$ cat src/rtl/pipe_hazard_ctrl_if.sv
// rtl/pipe_hazard_ctrl_if.sv - hazard controller bus between pipeline datapath and controller
// master = pipeline/memory side, slave = hazard controller.
interface pipe_hazard_ctrl_if;
  logic [4:0]  Rs1D, Rs2D, Rs1E, Rs2E, RdE, RdM, RdW;
  logic        RegWriteM, RegWriteW, LoadE, PCSrcE, MemAccessM, mem_ready;
  logic [1:0]  ForwardAE, ForwardBE;
  logic        StallF, StallD, StallE, StallM, StallW;
  logic        FlushD, FlushE;
  logic        mem_req, mem_timeout;
  logic [31:0] stall_cycles, flush_count;

  modport master (
    output Rs1D, Rs2D, Rs1E, Rs2E, RdE, RdM, RdW,
    output RegWriteM, RegWriteW, LoadE, PCSrcE, MemAccessM, mem_ready,
    input  ForwardAE, ForwardBE, StallF, StallD, StallE, StallM, StallW,
    input  FlushD, FlushE, mem_req, mem_timeout, stall_cycles, flush_count
  );

  modport slave (
    input  Rs1D, Rs2D, Rs1E, Rs2E, RdE, RdM, RdW,
    input  RegWriteM, RegWriteW, LoadE, PCSrcE, MemAccessM, mem_ready,
    output ForwardAE, ForwardBE, StallF, StallD, StallE, StallM, StallW,
    output FlushD, FlushE, mem_req, mem_timeout, stall_cycles, flush_count
  );
endinterface

$ cat src/rtl/pipe_hazard_ctrl.sv
// rtl/pipe_hazard_ctrl.sv - 5-stage pipeline hazard, forwarding and data-memory wait controller
// Optional statistics counters enabled by HAZARD_STATS_EN.
module pipe_hazard_ctrl #(
  parameter int MAX_WAIT = 16,
  parameter int CNT_W    = 8
) (
  input  logic              clk,
  input  logic              reset,
  pipe_hazard_ctrl_if.slave hz
);

  typedef enum logic [1:0] {IDLE, WAIT, ERR} state_t;

  state_t            state, state_nxt;
  logic [CNT_W-1:0]  wait_cnt, wait_cnt_nxt;
  logic              timeout_q, timeout_nxt;
  logic              mem_stall, mem_req_c, lw_stall;
  logic              stall_fd, flush_d, flush_e;

  function automatic logic [1:0] fwd_sel(input logic [4:0] rs, input logic [4:0] rdm,
                                         input logic wem, input logic [4:0] rdw,
                                         input logic wew);
    if (wem && rdm != 5'd0 && rdm == rs)      return 2'b10;
    else if (wew && rdw != 5'd0 && rdw == rs) return 2'b01;
    else                                      return 2'b00;
  endfunction

  always_ff @(posedge clk or posedge reset) begin
    if (reset) begin
      state     <= IDLE;
      wait_cnt  <= '0;
      timeout_q <= 1'b0;
    end else begin
      state     <= state_nxt;
      wait_cnt  <= wait_cnt_nxt;
      timeout_q <= timeout_nxt;
    end
  end

  always_comb begin
    state_nxt    = state;
    wait_cnt_nxt = wait_cnt;
    timeout_nxt  = timeout_q;
    mem_stall    = 1'b0;
    mem_req_c    = 1'b0;
    case (state)
      IDLE: begin
        mem_req_c = hz.MemAccessM;
        if (hz.MemAccessM && !hz.mem_ready) begin
          mem_stall    = 1'b1;
          state_nxt    = WAIT;
          wait_cnt_nxt = CNT_W'(1);
        end
      end
      WAIT: begin
        mem_req_c = 1'b1;
        if (hz.mem_ready) begin
          state_nxt    = IDLE;
          wait_cnt_nxt = '0;
        end else begin
          mem_stall = 1'b1;
          if (wait_cnt == CNT_W'(MAX_WAIT)) begin
            state_nxt   = ERR;
            timeout_nxt = 1'b1;
          end else begin
            wait_cnt_nxt = wait_cnt + CNT_W'(1);
          end
        end
      end
      ERR: begin
        // Hung memory: freeze everything and stop requesting until reset.
        mem_stall = 1'b1;
      end
      default: state_nxt = IDLE;
    endcase
  end

  assign lw_stall = hz.LoadE && (hz.RdE != 5'd0) && ((hz.RdE == hz.Rs1D) || (hz.RdE == hz.Rs2D));
  assign stall_fd = lw_stall || mem_stall;
  assign flush_d  = hz.PCSrcE && !mem_stall;
  assign flush_e  = (lw_stall || hz.PCSrcE) && !mem_stall;

  // Outputs are forced quiet while reset is held, even though inputs may be live.
  assign hz.ForwardAE   = reset ? 2'b00 : fwd_sel(hz.Rs1E, hz.RdM, hz.RegWriteM, hz.RdW, hz.RegWriteW);
  assign hz.ForwardBE   = reset ? 2'b00 : fwd_sel(hz.Rs2E, hz.RdM, hz.RegWriteM, hz.RdW, hz.RegWriteW);
  assign hz.StallF      = !reset && stall_fd;
  assign hz.StallD      = !reset && stall_fd;
  assign hz.StallE      = !reset && mem_stall;
  assign hz.StallM      = !reset && mem_stall;
  assign hz.StallW      = !reset && mem_stall;
  assign hz.FlushD      = !reset && flush_d;
  assign hz.FlushE      = !reset && flush_e;
  assign hz.mem_req     = !reset && mem_req_c;
  assign hz.mem_timeout = timeout_q;

`ifdef HAZARD_STATS_EN
  logic [31:0] stall_q, flush_q;

  always_ff @(posedge clk or posedge reset) begin
    if (reset) begin
      stall_q <= '0;
      flush_q <= '0;
    end else begin
      if (stall_fd) stall_q <= stall_q + 32'd1;
      if (flush_e)  flush_q <= flush_q + 32'd1;
    end
  end

  assign hz.stall_cycles = stall_q;
  assign hz.flush_count  = flush_q;
`else
  assign hz.stall_cycles = 32'd0;
  assign hz.flush_count  = 32'd0;
`endif

endmodule

$ cat src/flat_wrapper.sv
// flat-port wrapper written by rule: the top's interface ports become plain ports
module pipe_hazard_ctrl_flat 
#(
  parameter int MAX_WAIT = 16,
  parameter int CNT_W    = 8
)
  (clk, reset, hz_Rs1D, hz_Rs2D, hz_Rs1E, hz_Rs2E, hz_RdE, hz_RdM, hz_RdW, hz_RegWriteM, hz_RegWriteW, hz_LoadE, hz_PCSrcE, hz_MemAccessM, hz_mem_ready, hz_ForwardAE, hz_ForwardBE, hz_StallF, hz_StallD, hz_StallE, hz_StallM, hz_StallW, hz_FlushD, hz_FlushE, hz_mem_req, hz_mem_timeout, hz_stall_cycles, hz_flush_count);
  pipe_hazard_ctrl_if hz_i ();
  input  logic clk;
  input  logic reset;
  input wire logic [$bits(hz_i.Rs1D)-1:0] hz_Rs1D;
  input wire logic [$bits(hz_i.Rs2D)-1:0] hz_Rs2D;
  input wire logic [$bits(hz_i.Rs1E)-1:0] hz_Rs1E;
  input wire logic [$bits(hz_i.Rs2E)-1:0] hz_Rs2E;
  input wire logic [$bits(hz_i.RdE)-1:0] hz_RdE;
  input wire logic [$bits(hz_i.RdM)-1:0] hz_RdM;
  input wire logic [$bits(hz_i.RdW)-1:0] hz_RdW;
  input wire logic [$bits(hz_i.RegWriteM)-1:0] hz_RegWriteM;
  input wire logic [$bits(hz_i.RegWriteW)-1:0] hz_RegWriteW;
  input wire logic [$bits(hz_i.LoadE)-1:0] hz_LoadE;
  input wire logic [$bits(hz_i.PCSrcE)-1:0] hz_PCSrcE;
  input wire logic [$bits(hz_i.MemAccessM)-1:0] hz_MemAccessM;
  input wire logic [$bits(hz_i.mem_ready)-1:0] hz_mem_ready;
  output wire logic [$bits(hz_i.ForwardAE)-1:0] hz_ForwardAE;
  output wire logic [$bits(hz_i.ForwardBE)-1:0] hz_ForwardBE;
  output wire logic [$bits(hz_i.StallF)-1:0] hz_StallF;
  output wire logic [$bits(hz_i.StallD)-1:0] hz_StallD;
  output wire logic [$bits(hz_i.StallE)-1:0] hz_StallE;
  output wire logic [$bits(hz_i.StallM)-1:0] hz_StallM;
  output wire logic [$bits(hz_i.StallW)-1:0] hz_StallW;
  output wire logic [$bits(hz_i.FlushD)-1:0] hz_FlushD;
  output wire logic [$bits(hz_i.FlushE)-1:0] hz_FlushE;
  output wire logic [$bits(hz_i.mem_req)-1:0] hz_mem_req;
  output wire logic [$bits(hz_i.mem_timeout)-1:0] hz_mem_timeout;
  output wire logic [$bits(hz_i.stall_cycles)-1:0] hz_stall_cycles;
  output wire logic [$bits(hz_i.flush_count)-1:0] hz_flush_count;
  assign hz_i.Rs1D = hz_Rs1D;
  assign hz_i.Rs2D = hz_Rs2D;
  assign hz_i.Rs1E = hz_Rs1E;
  assign hz_i.Rs2E = hz_Rs2E;
  assign hz_i.RdE = hz_RdE;
  assign hz_i.RdM = hz_RdM;
  assign hz_i.RdW = hz_RdW;
  assign hz_i.RegWriteM = hz_RegWriteM;
  assign hz_i.RegWriteW = hz_RegWriteW;
  assign hz_i.LoadE = hz_LoadE;
  assign hz_i.PCSrcE = hz_PCSrcE;
  assign hz_i.MemAccessM = hz_MemAccessM;
  assign hz_i.mem_ready = hz_mem_ready;
  assign hz_ForwardAE = hz_i.ForwardAE;
  assign hz_ForwardBE = hz_i.ForwardBE;
  assign hz_StallF = hz_i.StallF;
  assign hz_StallD = hz_i.StallD;
  assign hz_StallE = hz_i.StallE;
  assign hz_StallM = hz_i.StallM;
  assign hz_StallW = hz_i.StallW;
  assign hz_FlushD = hz_i.FlushD;
  assign hz_FlushE = hz_i.FlushE;
  assign hz_mem_req = hz_i.mem_req;
  assign hz_mem_timeout = hz_i.mem_timeout;
  assign hz_stall_cycles = hz_i.stall_cycles;
  assign hz_flush_count = hz_i.flush_count;
  pipe_hazard_ctrl #(.MAX_WAIT(MAX_WAIT), .CNT_W(CNT_W)) u_core (.clk(clk), .reset(reset), .hz(hz_i));
endmodule
$ cat config.mk
export PLATFORM = asap7
export DESIGN_NAME = pipe_hazard_ctrl_flat
export DESIGN_NICKNAME = d
export VERILOG_FILES = /design/src/rtl/pipe_hazard_ctrl_if.sv /design/src/rtl/pipe_hazard_ctrl.sv /design/src/flat_wrapper.sv
export SDC_FILE = /design/constraint.sdc
export NUM_CORES = 1
export LEC_CHECK = 0
export BUFFER_PORTS_ARGS = -buffer_cell BUFx2_ASAP7_75t_R
export CAP_MARGIN = 5
export CORE_ASPECT_RATIO = 0.75
export CORE_UTILIZATION = 39
export CORNER = WC
export DETAILED_ROUTE_END_ITERATION = 10
export GPL_TIMING_DRIVEN = 0
export PLACE_DENSITY = 0.82
export SLEW_MARGIN = 15
export SYNTH_ARGS = -nofsm -noshare
export SYNTH_HDL_FRONTEND = slang
export SYNTH_SLANG_ARGS = --single-unit
$ cat constraint.sdc
# times in ps, capacitances in fF
create_clock -name clk -period 435 [get_ports clk]
set_clock_uncertainty 20 [all_clocks]
set_input_delay 43.5 -clock clk [delete_from_list [all_inputs] [get_ports clk]]
set_output_delay 43.5 -clock clk [all_outputs]
set_load 3 [all_outputs]
$ cat asap7_excerpts/config.mk
# Excerpt of asap7/config.mk
# A value set with ?= is a default, which the design's own settings replace.
export DONT_USE_CELLS          = *x1p*_ASAP7* *xp*_ASAP7*
export DONT_USE_CELLS          += SDF* ICG*
export MIN_ROUTING_LAYER       ?= M2
export MIN_CLK_ROUTING_LAYER   ?= M4
export MAX_ROUTING_LAYER       ?= M7
$ cat asap7_excerpts/tech.lef
# Excerpt of asap7/lef/asap7_tech_1x_201209.lef
LAYER M2
  TYPE ROUTING ;
  DIRECTION HORIZONTAL ;
  WIDTH 0.018 ;
  PITCH 0.045 0.036 ;
END M2
LAYER M3
  TYPE ROUTING ;
  DIRECTION VERTICAL ;
  PITCH 0.036 ;
  WIDTH 0.018 ;
END M3
LAYER M4
  TYPE ROUTING ;
  DIRECTION HORIZONTAL ;
  PITCH 0.048 ;
  WIDTH 0.024 ;
END M4
LAYER M5
  TYPE ROUTING ;
  DIRECTION VERTICAL ;
  PITCH 0.048 ;
  WIDTH 0.024 ;
END M5
LAYER M6
  TYPE ROUTING ;
  DIRECTION HORIZONTAL ;
  PITCH 0.064 ;
  WIDTH 0.032 ;
END M6
LAYER M7
  TYPE ROUTING ;
  DIRECTION VERTICAL ;
  PITCH 0.064 ;
  WIDTH 0.032 ;
  TYPE ROUTING ;
  DIRECTION VERTICAL ;
END M7
# Excerpt of asap7/lef/asap7sc7p5t_28_R_1x_220121a.lef
SITE asap7sc7p5t
  CLASS CORE ;
  SIZE 0.054 BY 0.270 ;
END asap7sc7p5t
$ cat asap7_excerpts/setRC.tcl
# Excerpt of asap7/setRC.tcl
# kohm/um and fF/um, for estimates until the routed wires are extracted.
set_layer_rc -layer M2 -resistance 4.62311E-02 -capacitance 1.84542E-01
set_layer_rc -layer M3 -resistance 3.63251E-02 -capacitance 1.53955E-01
set_layer_rc -layer M4 -resistance 2.03083E-02 -capacitance 1.89434E-01
set_layer_rc -layer M5 -resistance 1.93005E-02 -capacitance 1.71593E-01
set_layer_rc -layer M6 -resistance 1.18619E-02 -capacitance 1.76146E-01
set_layer_rc -layer M7 -resistance 1.25311E-02 -capacitance 1.47030E-01
set_wire_rc -signal -resistance 3.23151E-02 -capacitance 1.73323E-01
set_wire_rc -clock -resistance 5.13971E-02 -capacitance 1.44549E-01
$ cat asap7_excerpts/cells.lib
/* Excerpt of the cell library that the flow read, with its values unchanged. Cells: for some kinds
   of gate, the type with the most instances after synthesis (run 1). Some cells of the worst setup
   path after synthesis (run 1) are included. Some of that path's arcs have their delay table, with
   only the index points near the path's slews and loads. Of an arc's conditions, only those that
   set its delay on the path are kept. Units and nominal conditions, the same in each file, are
   given once. Everything else is left out. */
/* asap7/lib/NLDM/asap7sc7p5t_AO_RVT_SS_nldm_211120.lib.gz */
library (asap7sc7p5t_AO_RVT_SS_nldm_211120) {
  delay_model : table_lookup;
  capacitive_load_unit (1,ff);
  leakage_power_unit : "1pW";
  time_unit : "1ps";
  voltage_unit : "1V";
  nom_temperature : 100;
  nom_voltage : 0.63;
  operating_conditions (PVT_0P63V_100C) {
    process : 1;
    temperature : 100;
    voltage : 0.63;
  }
  lu_table_template (delay_template_7x7_x1) {
    variable_1 : input_net_transition;
    variable_2 : total_output_net_capacitance;
  }
  cell (AO21x1_ASAP7_75t_R) {
    area : 0.08748;
    leakage_power () {
      value : 1595.57;
    }
    pin (Y) {
      direction : output;
      function : "(A1 * A2) + (B)";
      max_capacitance : 46.08;
    }
    pin (A1) {
      direction : input;
      capacitance : 0.514506;
      rise_capacitance : 0.514506;
      fall_capacitance : 0.50706;
    }
    pin (A2) {
      direction : input;
      capacitance : 0.528252;
      rise_capacitance : 0.528014;
      fall_capacitance : 0.528252;
    }
    pin (B) {
      direction : input;
      capacitance : 0.529141;
      rise_capacitance : 0.525341;
      fall_capacitance : 0.529141;
    }
  }
  cell (AO221x2_ASAP7_75t_R) {
    area : 0.16038;
    pin (Y) {
      direction : output;
      function : "(A1 * A2) + (B1 * B2) + (C)";
      max_capacitance : 92.16;
      timing () {
        related_pin : "B2";
        timing_sense : positive_unate;
        timing_type : combinational;
        when : "(A1 * !A2 * B1 * !C)";
        cell_rise (delay_template_7x7_x1) {
          index_1 ("20, 40, 80");
          index_2 ("2.88, 5.76");
          values ( \
            "50.8409, 61.8912", \
            "55.8865, 66.9199", \
            "65.3794, 76.5234" \
          );
        }
      }
    }
    pin (A1) {
      direction : input;
      capacitance : 0.436488;
      rise_capacitance : 0.432313;
      fall_capacitance : 0.436488;
    }
    pin (A2) {
      direction : input;
      capacitance : 0.404571;
      rise_capacitance : 0.403879;
      fall_capacitance : 0.404571;
    }
    pin (B1) {
      direction : input;
      capacitance : 0.483565;
      rise_capacitance : 0.483267;
      fall_capacitance : 0.483565;
    }
    pin (B2) {
      direction : input;
      capacitance : 0.450588;
      rise_capacitance : 0.450588;
      fall_capacitance : 0.446798;
    }
    pin (C) {
      direction : input;
      capacitance : 0.447812;
      rise_capacitance : 0.443898;
      fall_capacitance : 0.447812;
    }
  }
}
/* asap7/lib/NLDM/asap7sc7p5t_INVBUF_RVT_SS_nldm_220122.lib.gz */
library (asap7sc7p5t_INVBUF_RVT_SS_nldm_211120) {
  lu_table_template (delay_template_7x7_x1) {
    variable_1 : input_net_transition;
    variable_2 : total_output_net_capacitance;
  }
  cell (BUFx12f_ASAP7_75t_R) {
    area : 0.26244;
    pin (Y) {
      direction : output;
      function : "A";
      max_capacitance : 368.64;
      timing () {
        related_pin : "A";
        timing_sense : positive_unate;
        timing_type : combinational;
        cell_rise (delay_template_7x7_x1) {
          index_1 ("20, 40, 80");
          index_2 ("5.76, 11.52, 23.04");
          values ( \
            "26.4584, 30.3715, 37.3318", \
            "32.95, 36.8993, 43.8158", \
            "42.113, 46.1799, 53.2984" \
          );
        }
      }
    }
    pin (A) {
      direction : input;
      capacitance : 2.17579;
      rise_capacitance : 2.17579;
      fall_capacitance : 2.17482;
    }
  }
  cell (BUFx2_ASAP7_75t_R) {
    area : 0.0729;
    leakage_power () {
      value : 1885.9;
    }
    pin (Y) {
      direction : output;
      function : "A";
      max_capacitance : 92.16;
    }
    pin (A) {
      direction : input;
      capacitance : 0.5065;
      rise_capacitance : 0.5065;
      fall_capacitance : 0.506375;
    }
  }
  cell (INVx1_ASAP7_75t_R) {
    area : 0.04374;
    leakage_power () {
      value : 707.158;
    }
    pin (Y) {
      direction : output;
      function : "!A";
      max_capacitance : 46.08;
    }
    pin (A) {
      direction : input;
      capacitance : 0.578766;
      rise_capacitance : 0.578766;
      fall_capacitance : 0.578112;
    }
  }
}
/* asap7/lib/NLDM/asap7sc7p5t_SEQ_RVT_SS_nldm_220123.lib */
library (asap7sc7p5t_SEQ_RVT_SS_nldm_220123) {
  lu_table_template (delay_template_7x7) {
    variable_1 : input_net_transition;
    variable_2 : total_output_net_capacitance;
  }
  cell (DFFASRHQNx1_ASAP7_75t_R) {
    area : 0.37908;
    leakage_power () {
      value : 4004.39;
    }
    pin (QN) {
      direction : output;
      function : "IQN";
      max_capacitance : 46.08;
      timing () {
        related_pin : "CLK";
        timing_sense : non_unate;
        timing_type : rising_edge;
        cell_rise (delay_template_7x7) {
          index_1 ("5, 10");
          index_2 ("0.72, 1.44, 2.88");
          values ( \
            "75.4111, 83.5419, 97.0244", \
            "77.2531, 85.3986, 98.8772" \
          );
        }
      }
    }
    pin (CLK) {
      direction : input;
      capacitance : 0.433982;
      rise_capacitance : 0.433982;
      fall_capacitance : 0.433396;
    }
    pin (D) {
      direction : input;
      capacitance : 0.527811;
      rise_capacitance : 0.527811;
      fall_capacitance : 0.521693;
    }
    pin (RESETN) {
      direction : input;
      capacitance : 0.704025;
      rise_capacitance : 0.704025;
      fall_capacitance : 0.701066;
    }
    pin (SETN) {
      direction : input;
      capacitance : 1.02641;
      rise_capacitance : 1.02641;
      fall_capacitance : 1.0259;
    }
    ff (IQN,IQNN) {
      clear : "!SETN";
      clocked_on : "CLK";
      next_state : "!D";
      preset : "!RESETN";
    }
  }
}
/* asap7/lib/NLDM/asap7sc7p5t_SIMPLE_RVT_SS_nldm_211120.lib.gz */
library (asap7sc7p5t_SIMPLE_RVT_SS_nldm_211120) {
  lu_table_template (delay_template_7x7_x1) {
    variable_1 : input_net_transition;
    variable_2 : total_output_net_capacitance;
  }
  cell (AND3x2_ASAP7_75t_R) {
    area : 0.10206;
    pin (Y) {
      direction : output;
      function : "(A * B * C)";
      max_capacitance : 92.16;
      timing () {
        related_pin : "B";
        timing_sense : positive_unate;
        timing_type : combinational;
        cell_rise (delay_template_7x7_x1) {
          index_1 ("20, 40");
          index_2 ("1.44, 2.88, 5.76");
          values ( \
            "44.3082, 50.9473, 62.0033", \
            "49.2692, 55.7519, 66.7686" \
          );
        }
      }
    }
    pin (A) {
      direction : input;
      capacitance : 0.548068;
      rise_capacitance : 0.547896;
      fall_capacitance : 0.548068;
    }
    pin (B) {
      direction : input;
      capacitance : 0.509482;
      rise_capacitance : 0.509482;
      fall_capacitance : 0.499963;
    }
    pin (C) {
      direction : input;
      capacitance : 0.542222;
      rise_capacitance : 0.542222;
      fall_capacitance : 0.531635;
    }
  }
  cell (AND4x1_ASAP7_75t_R) {
    area : 0.10206;
    pin (Y) {
      direction : output;
      function : "(A * B * C * D)";
      max_capacitance : 46.08;
      timing () {
        related_pin : "A";
        timing_sense : positive_unate;
        timing_type : combinational;
        cell_rise (delay_template_7x7_x1) {
          index_1 ("20, 40, 80");
          index_2 ("0.72, 1.44");
          values ( \
            "42.5681, 49.0651", \
            "48.3751, 54.798", \
            "58.105, 64.7437" \
          );
        }
      }
    }
    pin (A) {
      direction : input;
      capacitance : 0.553061;
      rise_capacitance : 0.552403;
      fall_capacitance : 0.553061;
    }
    pin (B) {
      direction : input;
      capacitance : 0.510941;
      rise_capacitance : 0.510941;
      fall_capacitance : 0.502132;
    }
    pin (C) {
      direction : input;
      capacitance : 0.507309;
      rise_capacitance : 0.507309;
      fall_capacitance : 0.496968;
    }
    pin (D) {
      direction : input;
      capacitance : 0.526481;
      rise_capacitance : 0.526481;
      fall_capacitance : 0.514802;
    }
  }
  cell (OR3x1_ASAP7_75t_R) {
    area : 0.08748;
    pin (Y) {
      direction : output;
      function : "(A) + (B) + (C)";
      max_capacitance : 46.08;
      timing () {
        related_pin : "B";
        timing_sense : positive_unate;
        timing_type : combinational;
        cell_rise (delay_template_7x7_x1) {
          index_1 ("10, 20");
          index_2 ("0.72, 1.44, 2.88");
          values ( \
            "21.7211, 26.6396, 36.0618", \
            "25.2078, 30.1148, 39.5454" \
          );
        }
      }
    }
    pin (A) {
      direction : input;
      capacitance : 0.549179;
      rise_capacitance : 0.549179;
      fall_capacitance : 0.548439;
    }
    pin (B) {
      direction : input;
      capacitance : 0.510903;
      rise_capacitance : 0.504309;
      fall_capacitance : 0.510903;
    }
    pin (C) {
      direction : input;
      capacitance : 0.511424;
      rise_capacitance : 0.50249;
      fall_capacitance : 0.511424;
    }
  }
  cell (XNOR2x2_ASAP7_75t_R) {
    area : 0.16038;
    leakage_power () {
      value : 3279.96;
    }
    pin (Y) {
      direction : output;
      function : "(A * B) + (!A * !B)";
      max_capacitance : 92.16;
    }
    pin (A) {
      direction : input;
      capacitance : 0.902191;
      rise_capacitance : 0.901377;
      fall_capacitance : 0.902191;
    }
    pin (B) {
      direction : input;
      capacitance : 0.858791;
      rise_capacitance : 0.858791;
      fall_capacitance : 0.773648;
    }
  }
}
# ---- Word-level counts from Yosys, hierarchy flattened
# Cells that the tools add are included.
# Widths: inputs -> output; s select.
dict set report totals {
  register_bits 11
  inputBits 43
  output_inout_bits 77
  word_cells 66
}
dict set report classes {
  n_addsub 1
  eq_ne 12
  mux 18
  bitwise 2
  n_reduce_logical 30
}
# op count
set op_table {}
lappend op_table {{$eq 5x5->1} 6}
lappend op_table {{$mux 8} 3}
lappend op_table {{$logic_and 1x1->1} 16}
lappend op_table {{$pmux 8 s2} 1}
lappend op_table {{$reduce_bool 5->1} 3}
lappend op_table {{$mux 2} 7}
lappend op_table {{$reduce_and 3->1} 3}
lappend op_table {{$add 8x1->8 const B} 1}
lappend op_table {{$eq 8x5->1 const B} 1}
lappend op_table {{$pmux 2 s3} 1}
lappend op_table {{$mux 1} 4}
lappend op_table {{$logic_not 1->1} 3}
lappend op_table {{$logic_or 1x1->1} 3}
lappend op_table {{$ne 3x2->1 const B} 1}
lappend op_table {{$ne 3x3->1 const B} 1}
lappend op_table {{$pmux 1 s3} 1}
lappend op_table {{$eq 2x1->1 const B} 1}
lappend op_table {{$eq 2x2->1 const B} 1}
lappend op_table {{$logic_not 2->1} 1}
lappend op_table {{$ne 2x1->1 const B} 1}
lappend op_table {{$not 1->1} 2}
lappend op_table {{$pmux 1 s2} 1}
lappend op_table {{$reduce_bool 2->1} 1}

# ---- Logic depth before layout (Yosys ltp)
# Gate-level depths: netlist (run 1).
dict set report logic_depth {
  ltp_word 7
  mapped_depth 6
  depth_no_buf 5
}

# ---- Worst setup path after synthesis (run 1)
# Ideal clock, no wire load.
dict set report synth_path {
  path_type {register to register}
  from {register u_core.wait_cnt[1]}
  to {register u_core.wait_cnt[4]}
  setup_ps 35.3
  arrival_ps 379.4
  required_time_ps 379.7
  path_slack_ps 0.3
  stages_incl_launch_ff 7
  n_path_buf 1
  period_less_slack_ps 434.7
  path_cell_list {DFFASRHQNx1 AND4x1 AND5x2 AO221x2 BUFx12f OR3x1 AND3x2}
}
dict set report synth_via {
  elab_chain_cells 4
  word_cells_on_any_way 7
  cone_classes {add/sub (1); eq/ne (2); mux (3); reduce/logical (1)}
}
# element line_no
set synth_lines {}
lappend synth_lines {{from (decl)} pipe_hazard_ctrl.sv:15} ;# logic [CNT_W-1:0] wait_cnt, wait_cnt_nxt;
lappend synth_lines {{from (signal assigned)} pipe_hazard_ctrl.sv:35} ;# wait_cnt <= wait_cnt_nxt;
lappend synth_lines {{$add 8x1->8} pipe_hazard_ctrl.sv:66} ;# wait_cnt_nxt = wait_cnt + CNT_W'(1);
lappend synth_lines {{$mux 8} pipe_hazard_ctrl.sv:62} ;# if (wait_cnt == CNT_W'(MAX_WAIT)) begin
lappend synth_lines {{$mux 8} pipe_hazard_ctrl.sv:57} ;# if (hz.mem_ready) begin
lappend synth_lines {{$pmux 8 s2} pipe_hazard_ctrl.sv:46} ;# case (state)
# Several ways; a longest one is shown, not always the timed one. The select of a mux whose other input is x is not followed.
# A chain may end at the register's enable or synchronous reset.

# ---- Worst setup path after layout (run 1)
dict set report layout_path {
  from {register u_core.state[1]}
  to {output port hz_StallF}
}
dict set report layout_via {
  elab_chain_cells 4
  word_cells_on_any_way 6
  cone_classes {eq/ne (2); mux (1); reduce/logical (3)}
}
# element line_no
set layout_lines {}
lappend layout_lines {{from (decl)} pipe_hazard_ctrl.sv:14} ;# state_t state, state_nxt;
lappend layout_lines {{from (signal assigned)} pipe_hazard_ctrl.sv:34} ;# state <= state_nxt;
lappend layout_lines {{$eq 2x2->1 (tied with other cells)} pipe_hazard_ctrl.sv:46}
lappend layout_lines {{$pmux 1 s3 *} pipe_hazard_ctrl.sv:46}
lappend layout_lines {{$logic_or 1x1->1 *} pipe_hazard_ctrl.sv:79} ;# assign stall_fd = lw_stall || mem_stall;
lappend layout_lines {{$logic_and 1x1->1 *} pipe_hazard_ctrl.sv:86} ;# assign hz.StallF = !reset && stall_fd;
lappend layout_lines {{to (decl)} flat_wrapper.sv:26} ;# output wire logic [$bits(hz_i.StallF)-1:0] hz_StallF;
# Mark *: on every way between the ends. The rest lies on a longest branch, timed or not.

# ---- The excerpt's cells in the synthesized netlist (run 1)
# cell_type count total_area_um2
set synth_cells_by_type {}
lappend synth_cells_by_type {BUFx2 70 5.103}
lappend synth_cells_by_type {XNOR2x2 20 3.208}
lappend synth_cells_by_type {DFFASRHQNx1 11 4.170}
lappend synth_cells_by_type {INVx1 11 0.481}
lappend synth_cells_by_type {AO21x1 7 0.612}
lappend synth_cells_by_type {OR3x1 7 0.612}
lappend synth_cells_by_type {AND4x1 5 0.510}
lappend synth_cells_by_type {BUFx12f 1 0.262}
lappend synth_cells_by_type {AO221x2 1 0.160}
lappend synth_cells_by_type {AND3x2 1 0.102}
lappend synth_cells_by_type {{types not in the excerpt (17)} 56 6.386}
lappend synth_cells_by_type {total 190 21.608}

# ---- Worst setup path after synthesis (run 1), arc by arc
# Ideal clock, no wire load.
dict set report synth_path_start {
  path_type {register to register}
  launch_clock_arrival_ps 0.0
}
# cell_type arc edges in_slew_ps fanout load_fF arc_delay_ps
set synth_path_arcs {}
lappend synth_path_arcs {DFFASRHQNx1 CLK->QN rise->rise 0.0 5 2.69 93.4}
lappend synth_path_arcs {AND4x1 A->Y rise->rise 59.5 1 0.87 54.5}
lappend synth_path_arcs {AND5x2 E->Y rise->rise 25.9 4 2.06 65.2}
lappend synth_path_arcs {AO221x2 B2->Y rise->rise 30.7 4 4.68 60.4}
lappend synth_path_arcs {BUFx12f A->Y rise->rise 46.5 10 7.32 35.5}
lappend synth_path_arcs {OR3x1 B->Y rise->rise 17.0 2 1.39 28.8}
lappend synth_path_arcs {AND3x2 B->Y rise->rise 25.9 1 0.53 41.6}
dict set report synth_path_end {
  arrival_ps 379.4
  required_time_ps 379.7
  path_slack_ps 0.3
}

==> impl_metrics.ini, run 1 <==
[yosys]
synth_area_um2 = 21.6
synth_cell_type_count = 27
ys_ff_latch = 11
synth_cells = 190
yosysWarnings = 1
syn_area_per_cell_um2 = 0.114
synth-seq-area-share = 0.193

[timing]
tns_ps = -101
tightest_slew_ps = 100
setup_ws_ps = -22.8
min_period_ps = 458
setup_viol_count_final = 9
whs_ps = 16.6
relSlewSlack = 0.686
rsz0062_at_grt = yes
period_share = 1.05
finalHoldViolCount = 0
drv_slew = 0
fmax_ghz = 2.18

[floorplanning]
die_area_um2 = 89.5
dieHeight_um = 8.45
ioPinCount = 120
start_util = 0.408
rows = 23
core_um2 = 53.0
die_x_um = 10.6

[setup_path]
cp_num_buf_inv = 3
critPathRequiredTime_ps = 372
critical-path-top-delay-family = flip-flops
crit_path_cell_trace = INVx1 -> AND2x2 -> AOI21x1 -> NOR2x1 -> AO21x1 -> BUFx3 -> BUFx6f
crit_type = flop to output pin
cp_slowest_stage_delay_ps = 112
end_kind = output pin
worstPathMaxFanout = 5
startpoint_type = flop
cp.arrival_ps = 394
cp_slowest_cell = DFFASRHQNx1

[route]
num_vias = 1998
drt-vias-per-instance = 5.15
drc = 0
first_pass_iters = 3
dr.first_iter.drc_count = 6
routed_wl_um = 568
ant_nets = 0
wl_per_cell_um = 1.46

[power]
vdd_drop_max_v = 0.00130
power_mw = 0.0883
cellPowerDensity_nw_per_um2 = 2700
power_leakage_nw = 449

[clock_network]
cts_tree = done
worstSkewPairLatency_ps = 61
clk_pin_slew_ps = 34
cts_sinks = 11
ctsLongestPathBuffers = 2
cts_made_buffers = 3
root_buffer = BUFx2
htree_levels = 1

[finish]
final_cell_mix = 132 x BUFx2, 64 x TIELOx1, 20 x XNOR2x2, 11 x DFFASRHQNx1, 11 x TIEHIx1
area_growth_pct = 51.5
antenna_cells = 0
fill_cells = 283
nets = 386
final_core_util = 0.618
drive_gt1_frac = 0.582
final_common_cell = BUFx2

[run_status]
status = finished, violations left
violations = negative setup slack

[grt]
grt_use_total = 0.0730
grt_pass1_wl_um = 820
grt_max_degree = 17
grt-ovfl-total = 0
grt_pass1_vias = 1983

[run]
drv_cap = 0

[placed_design]
globalplace.congestion = 0.575
place_hpwl_um = 474
port_buffers = 55

[min_path]
hold_class = primary input to asynchronous set/reset pin
-- layer usage --
metal  vias up  global-route usage  routed length [um]
M7           -                   0                   0
M3         189               0.137                 252
M4          89              0.0511                  91
M2         927               0.124                 160
M5           0              0.0522                  63
M6           0                   0                   0
M1         793                   -                   -
-- worst min-delay path: cells and delay by family --
| family | cells | cell delay, ps |
|---|---|---|
| buffers and inverters | 3 | 103 |
-- report_power, final --
group	leakage [nW]	switching [mW]	internal, mW	total (mW)
logic	424	0.0261	0.0293	0.0559
registers	21.3	0.00116	0.0160	0.0171
clock network	3.77	0.00803	0.00724	0.0153
total	449	0.0353	0.0525	0.0883
-- synth_stat cells --
master,instances,share of area
BUFx2,70,0.24
XNOR2x2,20,0.15
DFFASRHQNx1,11,0.19
INVx1,11,0.022
XOR2x2,10,0.074
AO21x1,7,0.028
OR3x1,7,0.028
AND3x1,6,0.024
OA211x2,6,0.032
AND4x1,5,0.024
NOR2x1,5,0.020
OAI21x1,5,0.027
AND2x2,4,0.016
AOI21x1,3,0.016
NAND2x1,3,0.012
OR4x1,3,0.014
OR5x1,3,0.016
AND5x1,2,0.011
AND3x2,1,0.0047
AND5x2,1,0.013
AO221x2,1,0.0074
BUFx12f,1,0.012
OA21x2,1,0.0047
OR2x2,1,0.0040
OR2x4,1,0.0054
TIEHIx1,1,0.0020
TIELOx1,1,0.0020
-- layout make-up --
class	count	area, um2	area share
Buffer	70	5.45	0.167
Clock buffer	4	0.292	0.00891
Inverter	11	0.525	0.0160
Multi-Input combinational cell	95	11.6	0.354
Sequential cell	11	4.17	0.127
Tap cell	46	1.34	0.0410
Tie cell	75	3.28	0.100
Timing Repair Buffer	76	6.09	0.186
-- cells by family after synthesis --
kind of cell,count (synthesis),synth area share
buf+inv,82,0.271
simple gates,42,0.194
xor+xnor,30,0.223
compound gates,23,0.116
flops,11,0.193
other cells,2,0.00405
-- flip-flops by register name, summed over array words and instances (netlist names) --
register / cells
u_core.hz.mem_timeout: 1
u_core.state: 2
u_core.wait_cnt: 8
-- worst paths after layout --
check / from / to / slack, ps / depth (start not counted)
max reg2reg: u_core.state[0]$_DFFE_PP0P_ / u_core.wait_cnt[5]$_DFFE_PP0P_ / -12 / 7
min in group clk: hz_mem_ready / u_core.wait_cnt[0]$_DFFE_PP0P_ / 21 / 3
min: reset / u_core.wait_cnt[6]$_DFFE_PP0P_ / 17 / 3
max: u_core.state[1]$_DFFE_PP0P_ / hz_StallF / -23 / 7
max in group asynchronous: reset / u_core.wait_cnt[3]$_DFFE_PP0P_ / 340 / 3
min reg2reg: u_core.wait_cnt[5]$_DFFE_PP0P_ / u_core.wait_cnt[5]$_DFFE_PP0P_ / 78 / 1
-- repair_timing --
| item | 4_1_cts | 5_1_grt |
|---|---|---|
| setup endpoints to repair | 12 | 14 |
| hold buffers | 1 | 0 |
| hold endpoints to repair | 11 | 0 |
| pin swaps | 3 | 11 |
| gates resized for setup | 21 | 10 |
| setup buffers | 11 | 8 |
| cloned | 1 | 0 |
-- through the flow --
stage,instance area (um2),setup WS (ps),instances
final,32.7,-22.8,388
after floorplan,24.8,0.317,263
after global routing,32.7,-33.1,388
after CTS,32.0,-16.9,381
after detailed placement,30.2,-17.2,364
after global placement,30.2,-15.0,364
No activity file was read; power rests on OpenSTA's default activity.
==> inputs of run 2 (changes only) <==
- PLACE_DENSITY: 0.82 -> unset
- PLACE_DENSITY_LB_ADDON: unset -> 0.08
==> impl_metrics.ini, run 2 (same netlist as run 1, synthesis figures left out) <==
[run_status]
status = finished, violations left
violations = negative setup slack

[clock_network]
htree_levels = 1
ctsLongestPathBuffers = 2
worstSkewPairLatency_ps = 61
cts_sinks = 11
root_buffer = BUFx2
cts_tree = done
clk_pin_slew_ps = 34
cts_made_buffers = 3

[finish]
largest_reg_flops = 8
top_register = u_core.wait_cnt
seq_area_um2 = 4.17
multiInputGateArea_um2 = 11.6
nets = 381
final_cell_mix = 129 x BUFx2, 64 x TIELOx1, 20 x XNOR2x2, 11 x DFFASRHQNx1, 11 x TIEHIx1
final_common_cell = BUFx2
antenna_cells = 0
drive_gt1_frac = 0.573
area_growth_pct = 49.7
fill_cells = 327

[floorplanning]
start_util = 0.408
die_x_um = 10.6
ioPinCount = 120
dieHeight_um = 8.45
core_um2 = 53.0
rows = 23
die_area_um2 = 89.5

[timing]
drv_slew = 0
period_share = 1.01
setup_ws_ps = -5.35
finalHoldViolCount = 0
rsz0062_at_grt = yes
min_period_ps = 440
relSlewSlack = 0.753
setup_viol_count_final = 3
fmax_ghz = 2.27
tightest_slew_ps = 79.0
tns_ps = -7.79

[route]
first_pass_iters = 3
drc = 0
num_vias = 1802
drt-vias-per-instance = 4.70
routed_wl_um = 495
wl_per_cell_um = 1.29
dr.first_iter.drc_count = 30
ant_nets = 0

[setup_path]
reg2reg_depth = 7
startpoint_type = flop
cp_slowest_stage_delay_ps = 98
worstPathMaxFanout = 3
cp_slowest_cell = DFFASRHQNx1
cp_num_buf_inv = 3
critical_path_depth = 7
crit_type = flop to output pin
crit_path_cell_trace = BUFx3 -> AND2x2 -> AOI21x1 -> BUFx3 -> AND2x4 -> OA21x2 -> BUFx6f
path_common_cell = BUFx3
critPathRequiredTime_ps = 372
end_kind = output pin
critical-path-top-delay-family = buffers and inverters
cp.arrival_ps = 377

[run]
drv_cap = 0

[power]
vdd_drop_max_v = 0.00145
cellPowerDensity_nw_per_um2 = 2850
power_leakage_nw = 438
power_mw = 0.0921

[placed_design]
port_buffers = 55
dpl_worst_slack_ps = -16.4
place_hpwl_um = 441
globalplace.congestion = 0.544

[grt]
gr-usage-m3 = 0.102
use_m2 = 0.132
grt_max_degree = 17
grt_pass1_vias = 1751
grtUsagem4 = 0.0511
grt_use_total = 0.0665
top_usage_layer = M2
grt_pass1_wl_um = 755
grt-ovfl-total = 0

[min_path]
hold_class = primary input to asynchronous set/reset pin
## run 2: report_power, final
group          leakage (nW)  internal (mW)  total [mW]  switching, mW
logic                   410         0.0285      0.0543         0.0253
clock network          7.07         0.0130      0.0209        0.00794
registers              21.3         0.0160      0.0169       0.000957
## run 2: cell type report
type                       count  area share
buffer                        70       0.166
tap                           46      0.0415
timing repair buffer          71       0.175
inverter                      11      0.0162
sequential                    11       0.129
clock buffer                   4      0.0131
tie                           75       0.101
multi-input combinational     95       0.357
## run 2: per-stage QoR
stage | instance area, um2 | hold WS [ps] | cells | util
floorplan | 24.8 | 40.2 | 263 | -
global placement | 30.2 | 76.5 | 364 | 0.569
detailed placement | 30.2 | 76.9 | 364 | 0.569
CTS | 31.5 | 15.0 | 376 | 0.595
global route | 32.4 | 11.1 | 383 | 0.611
finish | 32.4 | 11.9 | 383 | 0.611
## run 2: worst min-delay path: stages
cell	delay, ps
BUFx2	23
BUFx2	36
INVx3	35
## run 2: what timing repair did
action | 4_1_cts | 5_1_grt
pin swaps | 2 | 3
endpoints found under the setup margin | 13 | 11
resized for setup | 11 | 10
hold buffers | 1 | 0
hold endpoints to repair | 11 | 0
setup buffers | 8 | 7
## run 2: final timing paths
| check | endpoint | startpoint | slack [ps] |
|---|---|---|---|
| max in group asynchronous | u_core.wait_cnt[6]$_DFFE_PP0P_ | reset | 351 |
| max | hz_FlushE | u_core.state[0]$_DFFE_PP0P_ | -5 |
| min in group clk | u_core.wait_cnt[0]$_DFFE_PP0P_ | hz_mem_ready | 16 |
| min reg2reg | u_core.wait_cnt[5]$_DFFE_PP0P_ | u_core.wait_cnt[5]$_DFFE_PP0P_ | 76 |
| max reg2reg | u_core.wait_cnt[1]$_DFFE_PP0P_ | u_core.wait_cnt[7]$_DFFE_PP0P_ | -2 |
| min | u_core.state[0]$_DFFE_PP0P_ | reset | 12 |
## run 2: layer usage
metal  vias up  routed length [um]
M1         783                   -
M2         819                 181
M3         144                 165
M4          56                  89
M5           0                  58
M6           0                   0
M7           -                   0
==> inputs of run 3 (changes only) <==
==> constraint.sdc (replaced) <==
# times in ps, capacitances in fF
create_clock -name clk -period 435 [get_ports clk]
set_clock_uncertainty 20 [all_clocks]
set_input_delay 65.25 -clock clk [delete_from_list [all_inputs] [get_ports clk]]
set_output_delay 65.25 -clock clk [all_outputs]
set_load 3 [all_outputs]
==> impl_metrics.ini, run 3 (same netlist as run 1, synthesis figures left out) <==
[run_status]
status = finished, violations left
violations = negative setup slack

[run]
drv_cap = 0

[timing]
drv_slew = 0
min_period_ps = 462
tns_ps = -164
fmax_ghz = 2.16
setup_ws_ps = -27.2
period_share = 1.06
setup_viol_count_final = 11
whs_ps = 6.82
finalHoldViolCount = 0
rsz0062_at_grt = yes
tightest_slew_ps = 77.0
relSlewSlack = 0.759

[placed_design]
dpl_cell_area_um2 = 30.2
dpl_worst_slack_ps = -51.0
globalplace.congestion = 0.544
place_hpwl_um = 441
dpl.cell_count = 364
port_buffers = 55

[grt]
grt_pass1_wl_um = 754
grtUsagem4 = 0.0521
use_m2 = 0.131
grt_pass1_vias = 1742
grt_use_total = 0.0664
gr-usage-m3 = 0.102
grt_max_degree = 17
grt-ovfl-total = 0
top_usage_layer = M2

[finish]
drive_gt1_frac = 0.561
final_core_util = 0.601
antenna_cells = 0
top_register = u_core.wait_cnt
nets = 374
stdcell_area_um2 = 31.8
largest_reg_flops = 8
finalNonFillerCells = 376
area_growth_pct = 47.4
final_common_cell = BUFx2
final_cell_mix = 123 x BUFx2, 64 x TIELOx1, 20 x XNOR2x2, 11 x DFFASRHQNx1, 11 x TIEHIx1

[clock_network]
cts_sinks = 11
ctsLongestPathBuffers = 2
root_buffer = BUFx2
worstSkewPairLatency_ps = 60
holdBufCountCts = 0
htree_levels = 1
cts_tree = done
cts_made_buffers = 3
clk_pin_slew_ps = 33

[setup_path]
crit_type = flop to output pin
cp.arrival_ps = 377
reg2reg_depth = 7
worstPathMaxFanout = 5
startpoint_type = flop
end_kind = output pin
rr_endpoint = u_core.wait_cnt[5]$_DFFE_PP0P_
r2r_slack_ps = -19
r2r_start = u_core.state[0]$_DFFE_PP0P_
critPathRequiredTime_ps = 350

[floorplanning]
ioPinCount = 120
die_area_um2 = 89.5
die_x_um = 10.6
rows = 23
dieHeight_um = 8.45
start_util = 0.408
core_um2 = 53.0

[route]
routed_wl_um = 478
dr.first_iter.drc_count = 24
drt-vias-per-instance = 4.68
ant_nets = 0
drc = 0
wl_m2_um = 173
num_vias = 1760
first_pass_iters = 4
dr_wl_m3_um = 158
wl_per_cell_um = 1.27
m4WireLength_um = 89

[power]
cellPowerDensity_nw_per_um2 = 2840
power_leakage_nw = 435
power_mw = 0.0906
vdd_drop_max_v = 0.00143

[min_path]
hold_class = primary input to asynchronous set/reset pin
## run 3: cell count changes in the layout (fill, tap and decap cells not counted), sizes merged
cell	previous run	this run
BUF	145	138
## run 3: how the worst max path moves through the flow
stage,endpoint,slack [ps],depth (start not counted),start
final,hz_StallD,-27,7,u_core.state[1]$_DFFE_PP0P_
after global routing,hz_StallD,-47,7,u_core.state[1]$_DFFE_PP0P_
after CTS,hz_StallD,-29,7,u_core.state[1]$_DFFE_PP0P_
after detailed placement,hz_ForwardBE[0],-51,6,reset
after global placement,hz_ForwardBE[0],-52,6,reset
after floorplan,u_core.wait_cnt[4]$_DFFE_PP0P_,0.3,6,u_core.wait_cnt[1]$_DFFE_PP0P_
## run 3: repair_timing
action                     CTS  global route
resized for setup           18             5
setup endpoints to repair   14            15
pin swaps                    2             1
hold endpoints to repair     0             0
setup buffers                8             0
## run 3: power by group
part / total, mW / internal (mW) / switching (mW)
clock: 0.0208 / 0.0130 / 0.00784
sequential: 0.0171 / 0.0160 / 0.00108
combinational: 0.0527 / 0.0275 / 0.0247
## run 3: layer usage
metal,vias to the layer above,part of all wire
M4,56,0.19
M3,151,0.33
M6,0,0
M5,0,0.12
M2,784,0.36
M1,769,-
M7,-,0
## run 3: final cells by class
type,instances,area (um2)
sequential,11,4.17
inverter,11,0.510
fill,328,21.1
tap,46,1.34
clock buffer,4,0.423
timing repair buffer,63,5.09
buffer,71,5.53
tie,75,3.28
multi-input combinational,95,11.5
## run 3: critical path, stage by stage, from the launching register on
cell	delay [ps]
DFFASRHQNx1	108
INVx1	26
AND2x2	37
AOI21x1	25
NOR2x1	24
AO21x1	40
BUFx3	30
BUFx6f	26
